==> src/rtl/keypad_scan_debounce.sv <==
// 4x4 matrix keypad scanner: rotates a one-hot column drive, debounces the row
// response, and reports the accepted key as a code, a one-cycle strobe and a held level.
module keypad_scan_debounce #(
  parameter int unsigned SCAN_DIV     = 50000,
  parameter int unsigned DEBOUNCE_CNT = 10
) (
  input  logic       clk,
  input  logic       rst,
  input  logic [3:0] fila,
  output logic [3:0] col,
  output logic [3:0] posicion,
  output logic       key_strobe,
  output logic       key_valid
);

  localparam int unsigned DIV_W = $clog2(SCAN_DIV);
  localparam int unsigned DB_W  = $clog2(DEBOUNCE_CNT + 1);

  localparam logic [DIV_W-1:0] DIV_LAST = DIV_W'(SCAN_DIV - 1);
  localparam logic [DB_W-1:0]  DB_DONE  = DB_W'(DEBOUNCE_CNT);
  localparam logic [DB_W-1:0]  DB_ONE   = DB_W'(1);

  localparam logic [1:0] ST_SCAN     = 2'd0;
  localparam logic [1:0] ST_DEBOUNCE = 2'd1;
  localparam logic [1:0] ST_HELD     = 2'd2;
  localparam logic [1:0] ST_RELEASE  = 2'd3;

  logic [3:0]       fs_meta;
  logic [3:0]       fs;
  logic [DIV_W-1:0] div_cnt;
  logic             sample;

  logic [1:0]       state, state_nxt;
  logic [DB_W-1:0]  db_cnt, db_cnt_nxt;
  logic [1:0]       cand_row, cand_row_nxt;
  logic [1:0]       cand_col, cand_col_nxt;
  logic [3:0]       col_nxt;
  logic [3:0]       posicion_nxt;
  logic             strobe_nxt;
  logic             valid_nxt;
  logic             row_hit;

  function automatic logic [1:0] low_index(input logic [3:0] v);
    logic [1:0] idx;
    idx = 2'd0;
    for (int i = 3; i >= 0; i--) begin
      if (v[i]) idx = 2'(i);
    end
    return idx;
  endfunction

  // Two-flop synchronizer for the asynchronous row inputs
  always_ff @(posedge clk or negedge rst) begin
    if (!rst) begin
      fs_meta <= 4'b0000;
      fs      <= 4'b0000;
    end else begin
      fs_meta <= fila;
      fs      <= fs_meta;
    end
  end

  // Column dwell timer; the last count of each dwell is the sample event
  always_ff @(posedge clk or negedge rst) begin
    if (!rst) begin
      div_cnt <= '0;
    end else if (sample) begin
      div_cnt <= '0;
    end else begin
      div_cnt <= div_cnt + DIV_W'(1);
    end
  end

  assign sample  = (div_cnt == DIV_LAST);
  assign row_hit = fs[cand_row];

  always_ff @(posedge clk or negedge rst) begin
    if (!rst) begin
      state      <= ST_SCAN;
      db_cnt     <= '0;
      cand_row   <= 2'd0;
      cand_col   <= 2'd0;
      col        <= 4'b0001;
      posicion   <= 4'd0;
      key_strobe <= 1'b0;
      key_valid  <= 1'b0;
    end else begin
      state      <= state_nxt;
      db_cnt     <= db_cnt_nxt;
      cand_row   <= cand_row_nxt;
      cand_col   <= cand_col_nxt;
      col        <= col_nxt;
      posicion   <= posicion_nxt;
      key_strobe <= strobe_nxt;
      key_valid  <= valid_nxt;
    end
  end

  always_comb begin
    state_nxt    = state;
    db_cnt_nxt   = db_cnt;
    cand_row_nxt = cand_row;
    cand_col_nxt = cand_col;
    col_nxt      = col;
    posicion_nxt = posicion;
    strobe_nxt   = 1'b0;
    valid_nxt    = key_valid;

    if (sample) begin
      case (state)
        ST_SCAN: begin
          if (fs == 4'b0000) begin
            col_nxt = {col[2:0], col[3]};
          end else begin
            cand_row_nxt = low_index(fs);
            cand_col_nxt = low_index(col);
            // A single agreeing sample already satisfies a threshold of one
            if (DEBOUNCE_CNT == 1) begin
              state_nxt    = ST_HELD;
              posicion_nxt = {low_index(fs), low_index(col)};
              strobe_nxt   = 1'b1;
              valid_nxt    = 1'b1;
            end else begin
              state_nxt  = ST_DEBOUNCE;
              db_cnt_nxt = DB_ONE;
            end
          end
        end
        ST_DEBOUNCE: begin
          if (row_hit) begin
            db_cnt_nxt = db_cnt + DB_ONE;
            if (db_cnt + DB_ONE == DB_DONE) begin
              state_nxt    = ST_HELD;
              posicion_nxt = {cand_row, cand_col};
              strobe_nxt   = 1'b1;
              valid_nxt    = 1'b1;
            end
          end else begin
            state_nxt = ST_SCAN;
            col_nxt   = {col[2:0], col[3]};
          end
        end
        ST_HELD: begin
          if (!row_hit) begin
            if (DEBOUNCE_CNT == 1) begin
              state_nxt = ST_SCAN;
              valid_nxt = 1'b0;
              col_nxt   = {col[2:0], col[3]};
            end else begin
              state_nxt  = ST_RELEASE;
              db_cnt_nxt = DB_ONE;
            end
          end
        end
        default: begin
          if (!row_hit) begin
            db_cnt_nxt = db_cnt + DB_ONE;
            if (db_cnt + DB_ONE == DB_DONE) begin
              state_nxt = ST_SCAN;
              valid_nxt = 1'b0;
              col_nxt   = {col[2:0], col[3]};
            end
          end else begin
            state_nxt = ST_HELD;
          end
        end
      endcase
    end
  end

endmodule

==> config.mk <==
export PLATFORM = ihp-sg13g2
export DESIGN_NAME = keypad_scan_debounce
export DESIGN_NICKNAME = d
export VERILOG_FILES = /design/src/rtl/keypad_scan_debounce.sv
export SDC_FILE = /design/constraint.sdc
export NUM_CORES = 1
export LEC_CHECK = 0
export BUFFER_PORTS_ARGS = -buffer_cell sg13g2_buf_2
export CORE_ASPECT_RATIO = 2
export CORE_MARGIN = 35
export CORE_UTILIZATION = 31
export DETAILED_ROUTE_END_ITERATION = 6
export PLACE_DENSITY = 0.45
export SKIP_LAST_GASP = 1
export SYNTH_ARGS = -nofsm -noshare
export SYNTH_HDL_FRONTEND = slang
export SYNTH_SLANG_ARGS = --single-unit
export TNS_END_PERCENT = 50
==> constraint.sdc <==
create_clock -name clk -period 1.2 [get_ports clk]
set_clock_uncertainty 0.1 [all_clocks]
set_input_delay 0.24 -clock clk [delete_from_list [all_inputs] [get_ports clk]]
set_output_delay 0.24 -clock clk [all_outputs]
set_load 0.03 [all_outputs]
==> impl_metrics.env, run 1 <==
export IMPL_status="finished with violations"
export IMPL_violations="setup timing"
export IMPL_cp_arrival_ps=1220
export IMPL_seq_area_frac_synth_pct=59.25
export IMPL_syn_inst=182
export IMPL_cts_tree="built"
export IMPL_routed_wl_metal4_um=499
export IMPL_power_per_cell_area_mw_per_mm2=648.2
export IMPL_timing_final_crit_share_pct=105.3
export IMPL_synth_area_per_cell_um2=19.99
export IMPL_cts_max_path_buffers=2
export IMPL_hpwl_um=5514
export IMPL_drv_fanout=0
export IMPL_hold_violations=0
export IMPL_syn_area_mm2=0.003638
export IMPL_grt_pass1_vias=1574
export IMPL_dpl_worst_slack_ps=-137.1
export IMPL_tightest_slew_ps=228.9
export IMPL_antenna_found_initial=0
export IMPL_vdd_ir_drop_max_mv=3.971
export IMPL_syn_num_nets=188
export IMPL_finalWirelength_um=7016
export IMPL_n_fill_cell=698
export IMPL_die_w_um=146.6
export IMPL_cp_max_fo=6
export IMPL_antennaDiodeCount=0
export IMPL_drc_errors=0
export IMPL_routabilityCongestion=0.4786
export IMPL_drt_iter0_markers=93
export IMPL_startpoint_type="flop"
export IMPL_yosysWarnings=1
export IMPL_period_needed_ps=1263
export IMPL_dr_wl_metal3_um=2223
export IMPL_final_cell_mix="54 x buf_1, 40 x dfrbpq_1, 28 x buf_2, 14 x inv_1, 13 x nor2_1"
export IMPL_ys_flop_type="dfrbpq_1"
export IMPL_finalSetupViolCount=12
export IMPL_hp_class="in -> reg"
export IMPL_num_vias=1633
export IMPL_required_ps=1160
export IMPL_clk_pin_slew_ps=30
export IMPL_numCtsBuffers=9
export IMPL_hold_ws_ps=53.77
export IMPL_start_util_pct=32.33
export IMPL_final_common_cell="buf_1"
export IMPL_grt_usage_pct=2.976
export IMPL_cts_htree_levels=3
export IMPL_overflow=0
export IMPL_io_pins=16
export IMPL_final_antenna_net_count=0
export IMPL_stdcell_count=277
export IMPL_viasPerCell=5.895
export IMPL_firstDrtPassIters=4
export IMPL_drv_slew=0
export IMPL_worstSetupPathType="reg -> reg"
export IMPL_grt_pass1_wl_um=10630
export IMPL_synthToLayoutAreaGrowth_pct=26.93
export IMPL_yosysUniqueCellTypes=29
export IMPL_io_buffer_count=15
export IMPL_fmax_ghz=0.7916
export IMPL_hold_buffers=0
export IMPL_finalPower_uw=2993
export IMPL_hp_start="fila[2]"
export IMPL_synth_seq_cells=44
export IMPL_die_h_um=223.2
export IMPL_leakage_uw=0.4377
export IMPL_seqCellArea_mm2=0.002163
export IMPL_crit_path_end_kind="flop"
export IMPL_dieArea_mm2=0.03272
export IMPL_r2r_start="cand_row[1]"
export IMPL_cts_root_buffer="buf_8"
export IMPL_cap_violations=0
export IMPL_dpl_cell_count=248
export IMPL_clock_sinks=44
export IMPL_tapCellCount=0
export IMPL_nNetsFinal=278
export IMPL_clk_latency_ps=170
export IMPL_multi_input_comb_area_mm2=0.001430
export IMPL_wl_metal2_um=4293
export IMPL_rsz0062_at_grt="true"
export IMPL_rows=39
export IMPL_core_area_mm2=0.01125
export IMPL_relSlewSlack_pct=90.87
export IMPL_worst_slack_ps=-63.21
export IMPL_crit_path_start="cand_row[1]"
export IMPL_grt_max_degree=9
export IMPL_post_drt_wl_per_cell_um=25.33
export IMPL_drive_gt1_share_pct=22.38
[registers in the layout, summed over array words and instances (netlist names)]
signal      flops
posicion        4
key_valid       1
cand_row        2
fs_meta         4
cand_col        2
db_cnt          4
key_strobe      1
div_cnt        16
state           2
fs              4
col             4
[cells by family (layout without fill, tap and decap cells)]
logic type	count (synthesis)	after routing	share of synthesized area, %
simple gates	77	77	20.05
flops	44	44	59.25
compound gates	20	20	5.535
buf+inv	15	110	2.943
mux	13	13	7.032
xor+xnor	13	13	5.187
[critical path, cell delays in order, from the launching register on]
cell      delay (ps)
dfrbpq_2         200
mux4_1           260
nor2b_1          140
a21o_2           160
nand4_1          170
nor2b_2          120
[worst paths after layout]
kind / end / slack [ps] / cells after the start
max in group asynchronous: div_cnt[7] / 420 / 3
min in group asynchronous: div_cnt[6] / 210 / 1
max: db_cnt[0] / -60 / 5
max reg2reg: db_cnt[0] / -60 / 5
min: fs_meta[2] / 50 / 1
min reg2reg: fs[3] / 90 / 0
[power breakdown]
part	total (uW)	internal, uW	switching, uW
clock network	958	588	370
logic	53.3	22.1	31.1
registers	1980	1980	3.84
total	2990	2590	405
[layout make-up]
type | count | share of cell area [%]
clock inverter | 4 | 0.4715
inverter | 10 | 1.179
multi-input combinational | 123 | 30.96
sequential | 44 | 46.84
clock buffer | 12 | 5.069
timing repair buffer | 84 | 15.48
[metrics by stage]
stage	area, um2	util (%)	setup TNS [ps]
2_1_floorplan	3678	-	-1034
3_3_place_gp	4179	37.14	-678.5
3_5_place_dp	4179	37.14	-1102
4_1_cts	4556	40.49	-417.7
5_1_grt	4618	41.04	-1776
6_report	4618	41.04	-343.5
[synthesized netlist by cell type, drive strengths merged, types with 3 or more instances]
master / n / area [um2]
dfrbpq: 44 / 2156
nor2: 17 / 130.6
mux2: 12 / 217.7
nand2: 11 / 79.83
inv: 10 / 54.43
nand3: 10 / 90.72
xnor2: 9 / 130.6
a21oi: 8 / 72.58
nand4: 8 / 87.09
o21ai: 6 / 54.43
a21o: 5 / 63.50
buf: 5 / 52.62
nor3: 5 / 52.62
nor4: 5 / 54.43
and4: 4 / 58.06
nand2b: 4 / 36.29
nor2b: 4 / 36.29
xor2: 4 / 58.06
and2: 3 / 29.03
nand3b: 3 / 38.10
[what timing repair did]
| action | 4_1_cts | 5_1_grt |
|---|---|---|
| setup buffers | 7 | 6 |
| gates resized for setup | 13 | 7 |
| endpoints found under the setup margin | 25 | 28 |
| pin swaps | 8 | 9 |
[per-layer routing]
metal	global-route usage, %	part of all wire (%)	vias up
Metal5	0	0	-
Metal4	0.2128	7.1	0
Metal3	3.519	32	44
Metal2	8.723	61	726
Metal1	-	-	863
(Power assumes the default switching activity.)
==> run 2, diff against run 1 <==
--- a/config.mk
+++ b/config.mk
@@ -8,9 +8,9 @@
 export BUFFER_PORTS_ARGS = -buffer_cell sg13g2_buf_2
 export CORE_ASPECT_RATIO = 2
 export CORE_MARGIN = 35
-export CORE_UTILIZATION = 31
+export CORE_UTILIZATION = 39
 export DETAILED_ROUTE_END_ITERATION = 6
-export PLACE_DENSITY = 0.45
+export PLACE_DENSITY = 0.56
 export SKIP_LAST_GASP = 1
 export SYNTH_ARGS = -nofsm -noshare
 export SYNTH_HDL_FRONTEND = slang
==> run 2 against run 1 <==
Against the previous run:
- the flow still finishes with violations (setup timing)
- worst hold slack better by 45 ps
- cell area decreased by 1.8%
- critical endpoint is now col[2]
- global-route usage up 0.42 points
- largest power group unchanged
- largest cell class unchanged
- die area fell by 13%
- sequential power is essentially flat
- utilization grew 9.2 points
==> impl_metrics.env, run 2 (synthesized netlist as in run 1, its figures left out) <==
export IMPL_status="finished with violations"
export IMPL_violations="setup timing"
export IMPL_grt_max_degree=9
export IMPL_rows=35
export IMPL_hold_violations=0
export IMPL_tightest_slew_ps=217.7
export IMPL_nNetsFinal=278
export IMPL_worstSetupPathType="reg -> reg"
export IMPL_dieArea_mm2=0.02857
export IMPL_clk_latency_ps=230
export IMPL_metal4_usage_pct=0.2698
export IMPL_period_needed_ps=1244
export IMPL_post_drt_wl_per_cell_um=24.45
export IMPL_slowest_delay_ps=300
export IMPL_die_h_um=206.6
export IMPL_final_common_cell="buf_1"
export IMPL_clk_pin_slew_ps=40
export IMPL_cts_root_buffer="buf_4"
export IMPL_antennaDiodeCount=0
export IMPL_dpl_cell_count=243
export IMPL_hold_ws_ps=99.02
export IMPL_grt_usage_pct=3.397
export IMPL_wl_metal2_um=4064
export IMPL_relSlewSlack_pct=91.32
export IMPL_tapCellCount=0
export IMPL_grt_pass1_vias=1634
export IMPL_worst_slack_ps=-44.32
export IMPL_finalSetupViolCount=16
export IMPL_path_cells="mux4_1, nand3b_1, a21oi_2, mux2_1"
export IMPL_grt_use_metal3_pct=4.022
export IMPL_drc_errors=0
export IMPL_use_metal2_pct=10.05
export IMPL_routabilityCongestion=0.5251
export IMPL_die_w_um=138.3
export IMPL_leakage_uw=0.3012
export IMPL_r2r_start="cand_row[1]"
export IMPL_numCtsBuffers=9
export IMPL_firstDrtPassIters=4
export IMPL_dr_wl_metal3_um=2267
export IMPL_cp_arrival_ps=1250
export IMPL_cp_max_fo=7
export IMPL_start_util_pct=40.34
export IMPL_vdd_ir_drop_max_mv=4.759
export IMPL_crit_slowest_cell="mux4_1"
export IMPL_startpoint_type="flop"
export IMPL_required_ps=1210
export IMPL_crit_family="multiplexers"
export IMPL_hpwl_um=5247
export IMPL_finalWirelength_um=6698
export IMPL_crit_path_start="cand_row[1]"
export IMPL_io_buffer_count=15
export IMPL_core_area_mm2=0.009018
export IMPL_antenna_found_initial=0
export IMPL_drv_fanout=0
export IMPL_grt_pass1_wl_um=10660
export IMPL_cts_max_path_buffers=2
export IMPL_busiest_layer="Metal2"
export IMPL_routed_wl_metal4_um=367
export IMPL_cp_num_buf_inv=0
export IMPL_rsz0062_at_grt="true"
export IMPL_crit_path_end_kind="flop"
export IMPL_hp_class="reg -> reg"
export IMPL_drt_iter0_markers=62
export IMPL_cap_violations=0
export IMPL_overflow=0
export IMPL_hp_start="fs_meta[3]"
export IMPL_fmax_ghz=0.8037
export IMPL_viasPerCell=5.985
export IMPL_cts_htree_levels=3
export IMPL_num_vias=1640
export IMPL_final_antenna_net_count=0
export IMPL_final_cell_mix="52 x buf_1, 41 x dfrbpq_1, 25 x buf_2, 15 x nor2_1, 14 x inv_1"
export IMPL_drive_gt1_share_pct=19.71
export IMPL_synthToLayoutAreaGrowth_pct=24.64
export IMPL_largest_register="div_cnt"
export IMPL_tns_ps=-360.5
export IMPL_cts_tree="built"
export IMPL_timing_final_crit_share_pct=103.7
export IMPL_power_per_cell_area_mw_per_mm2=580.7
export IMPL_clock_sinks=44
export IMPL_io_pins=16
export IMPL_drv_slew=0
export IMPL_stdcell_count=274
export IMPL_largest_reg_flops=16
[run 2: changes by cell type in the layout (fill, tap and decap cells not counted), sizes merged]
cell / delta
buf: -7
dlygate4sd3: +4
[run 2: layout make-up]
cell class                      count  area, um2
Clock inverter                      4      21.77
Inverter                           10      54.43
Clock buffer                        9      130.6
Sequential cell                    44       2161
Multi-Input combinational cell    123       1444
Fill cell                         523       4483
Timing Repair Buffer               84      722.1
[run 2: per-layer routing]
layer / vias to the layer above / part of all wire, %
Metal3: 51 / 34
Metal1: 858 / -
Metal5: - / 0
Metal2: 731 / 61
Metal4: 0 / 5.5
[run 2: metrics by stage]
stage | power, uW | worst slack (ps) | cell area, um2 | util [%]
after global placement | 2043 | -93.32 | 4135 | 45.86
final | 2633 | -44.32 | 4534 | 50.28
after detailed placement | 2046 | -70.40 | 4135 | 45.86
after global routing | 2725 | -104.3 | 4534 | 50.28
after floorplan | 2008 | -149.7 | 3678 | -
after CTS | 2658 | -60.42 | 4449 | 49.34
[run 2: where the power goes]
group          internal, uW  switching [uW]  total (uW)
Clock                   285             315         601
Combinational          26.2            30.5        56.7
Sequential             1970            5.27        1980
Total                  2280             351        2630
[run 2: repair_timing]
action | 4_1_cts | 5_1_grt
cloned | 0 | 0
hold buffers | 4 | 0
gates resized for setup | 12 | 5
setup buffers | 7 | 7
setup endpoints to repair | 24 | 29
pin swaps | 6 | 10
hold endpoints to repair | 4 | 0
[run 2: final timing paths]
check | to | slack, ps | cells after the start
min in group asynchronous | div_cnt[15] | 160 | 1
max in group asynchronous | key_strobe | 560 | 2
worst min-delay path | fs[3] | 100 | 0
worst min register to register | fs[3] | 100 | 0
worst max register to register | col[2] | -40 | 4
worst max-delay path | col[2] | -40 | 4
==> run 3, diff against run 2 <==
--- a/config.mk
+++ b/config.mk
@@ -11,6 +11,7 @@
 export CORE_UTILIZATION = 39
 export DETAILED_ROUTE_END_ITERATION = 6
 export PLACE_DENSITY = 0.56
+export SETUP_SLACK_MARGIN = 0.3
 export SKIP_LAST_GASP = 1
 export SYNTH_ARGS = -nofsm -noshare
 export SYNTH_HDL_FRONTEND = slang
==> run 3 against run 2 <==
Against the previous run:
- maximum frequency is 3.2% lower
- worst hold slack worse by 2.4 ps
- first-iteration DRC count increased by 87%
- highest routed layer unchanged
- count of clock-buffer cells in the layout rose by 1
- the flow still finishes with violations (setup timing)
==> impl_metrics.env, run 3 (synthesized netlist as in run 1, its figures left out) <==
export IMPL_status="finished with violations"
export IMPL_violations="setup timing"
export IMPL_worstSetupPathType="reg -> reg"
export IMPL_nNetsFinal=288
export IMPL_cts_htree_levels=3
export IMPL_largest_register="div_cnt"
export IMPL_die_w_um=138.3
export IMPL_ff2ff_path_depth=6
export IMPL_clock_sinks=44
export IMPL_clk_pin_slew_ps=40
export IMPL_timing_final_crit_share_pct=107.1
export IMPL_drive_gt1_share_pct=23.86
export IMPL_cp_arrival_ps=1290
export IMPL_num_vias=1630
export IMPL_startpoint_type="flop"
export IMPL_final_antenna_net_count=0
export IMPL_fmax_ghz=0.7781
export IMPL_cp_max_fo=3
export IMPL_grt_max_degree=9
export IMPL_drt_iter0_markers=116
export IMPL_dieArea_mm2=0.02857
export IMPL_final_cell_mix="63 x buf_1, 32 x dfrbpq_1, 24 x buf_2, 13 x inv_1"
export IMPL_tapCellCount=0
export IMPL_firstDrtPassIters=4
export IMPL_r2r_start="div_cnt[6]"
export IMPL_io_buffer_count=15
export IMPL_finalSetupViolCount=21
export IMPL_hold_violations=0
export IMPL_largest_reg_flops=16
export IMPL_io_pins=16
export IMPL_post_drt_wl_per_cell_um=25.17
export IMPL_tns_ps=-937.6
export IMPL_start_util_pct=40.34
export IMPL_overflow=0
export IMPL_tightest_slew_ps=178.6
export IMPL_clk_latency_ps=220
export IMPL_core_area_mm2=0.009018
export IMPL_finalWirelength_um=7174
export IMPL_slowest_delay_ps=250
export IMPL_hp_class="reg -> reg"
export IMPL_leakage_uw=0.2948
export IMPL_r2r_slack_ps=-90
export IMPL_period_needed_ps=1285
export IMPL_crit_path_end_kind="flop"
export IMPL_final_common_cell="buf_1"
export IMPL_dpl_worst_slack_ps=-92.21
export IMPL_rsz0062_at_grt="true"
export IMPL_grt_pass1_vias=1663
export IMPL_power_per_cell_area_mw_per_mm2=570.6
export IMPL_crit_slowest_cell="or4_1"
export IMPL_viasPerCell=5.719
export IMPL_hpwl_um=5276
export IMPL_grt_usage_pct=3.567
export IMPL_drc_errors=0
export IMPL_cts_max_path_buffers=2
export IMPL_vdd_ir_drop_max_mv=6.339
export IMPL_cts_tree="built"
export IMPL_synthToLayoutAreaGrowth_pct=27.83
export IMPL_hold_ws_ps=96.60
export IMPL_relSlewSlack_pct=92.88
export IMPL_path_cells="inv_2, or4_1, nor3_2, nand3b_1, buf_2, mux2_1"
export IMPL_cts_root_buffer="buf_4"
export IMPL_crit_path_start="div_cnt[6]"
export IMPL_grt_pass1_wl_um=11160
export IMPL_die_h_um=206.6
export IMPL_antenna_found_initial=0
export IMPL_finalPower_uw=2654
export IMPL_drv_fanout=0
export IMPL_required_ps=1200
export IMPL_drv_slew=0
export IMPL_rows=35
export IMPL_cp_endpoint="cand_col[1]"
export IMPL_numCtsBuffers=9
export IMPL_routabilityCongestion=0.5150
export IMPL_reg2reg_to="cand_col[1]"
export IMPL_cap_violations=0
export IMPL_antennaDiodeCount=0
export IMPL_worst_slack_ps=-85.15
run 3: changes by cell type in the layout (fill, tap and decap cells not counted), moves of 2 or more:
cell and delta:
dfrbpq_2 +9, nor2_1 -5, nor2_2 +5, buf_1 +11, nor4_2 -2, dfrbpq_1 -9, nor4_1 +2
run 3: metal layers:
layer   GRT usage (%)  share of wire, %  up-vias  routed length (um)
Metal3          4.168                30       51                2182
Metal1              -                 -      875                   -
Metal5              0                 0        -                   0
Metal2          10.44                63      704                4539
Metal4         0.4603               6.3        0                 452
run 3: cell type report:
cell class	instances	area, um2
clock buffers	10	137.9
clock inverters	4	21.77
repair buffers	94	809.2
multi-input cells	123	1448
flip-flops and latches	44	2177
inverters	10	56.25
fillers	521	4367
run 3: critical path: cells and delay by family, from the launching register on:
kind / cells / cell delay [ps]
muxes: 1 / 130
DFF: 1 / 190
buffers and inverters: 2 / 170
and+or+nand+nor: 3 / 590
run 3: worst min-delay path by stage:
| stage | start | endpoint | slack, ps | cells past startpoint |
|---|---|---|---|---|
| 6_report | fs_meta[3] | fs[3] | 100 | 0 |
| 2_1_floorplan | fs_meta[0] | fs[0] | 80 | 0 |
| 5_1_grt | fs_meta[0] | fs[0] | 110 | 0 |
| 3_3_place_gp | fs_meta[1] | fs[1] | 90 | 0 |
| 3_5_place_dp | fs_meta[3] | fs[3] | 90 | 0 |
| 4_1_cts | fs_meta[3] | fs[3] | 100 | 0 |
run 3: stage by stage:
step | cell area (um2) | util, % | std cells
2_1_floorplan | 3690 | - | 182
3_3_place_gp | 4179 | 46.34 | 247
3_5_place_dp | 4179 | 46.34 | 247
4_1_cts | 4552 | 50.48 | 279
5_1_grt | 4650 | 51.57 | 285
6_report | 4650 | 51.57 | 285
run 3: repair_timing:
action	4_1_cts	5_1_grt
setup buffers	14	6
pin swaps	19	14
hold endpoints to repair	4	0
hold buffers	4	0
endpoints found under the setup margin	37	41
gates resized for setup	11	15
run 3: report_power, final:
part | total, uW | internal [uW] | switching (uW)
combinational | 60.2 | 28.0 | 32.2
clock | 616 | 295 | 321
sequential | 1980 | 1970 | 4.68
total | 2650 | 2300 | 357
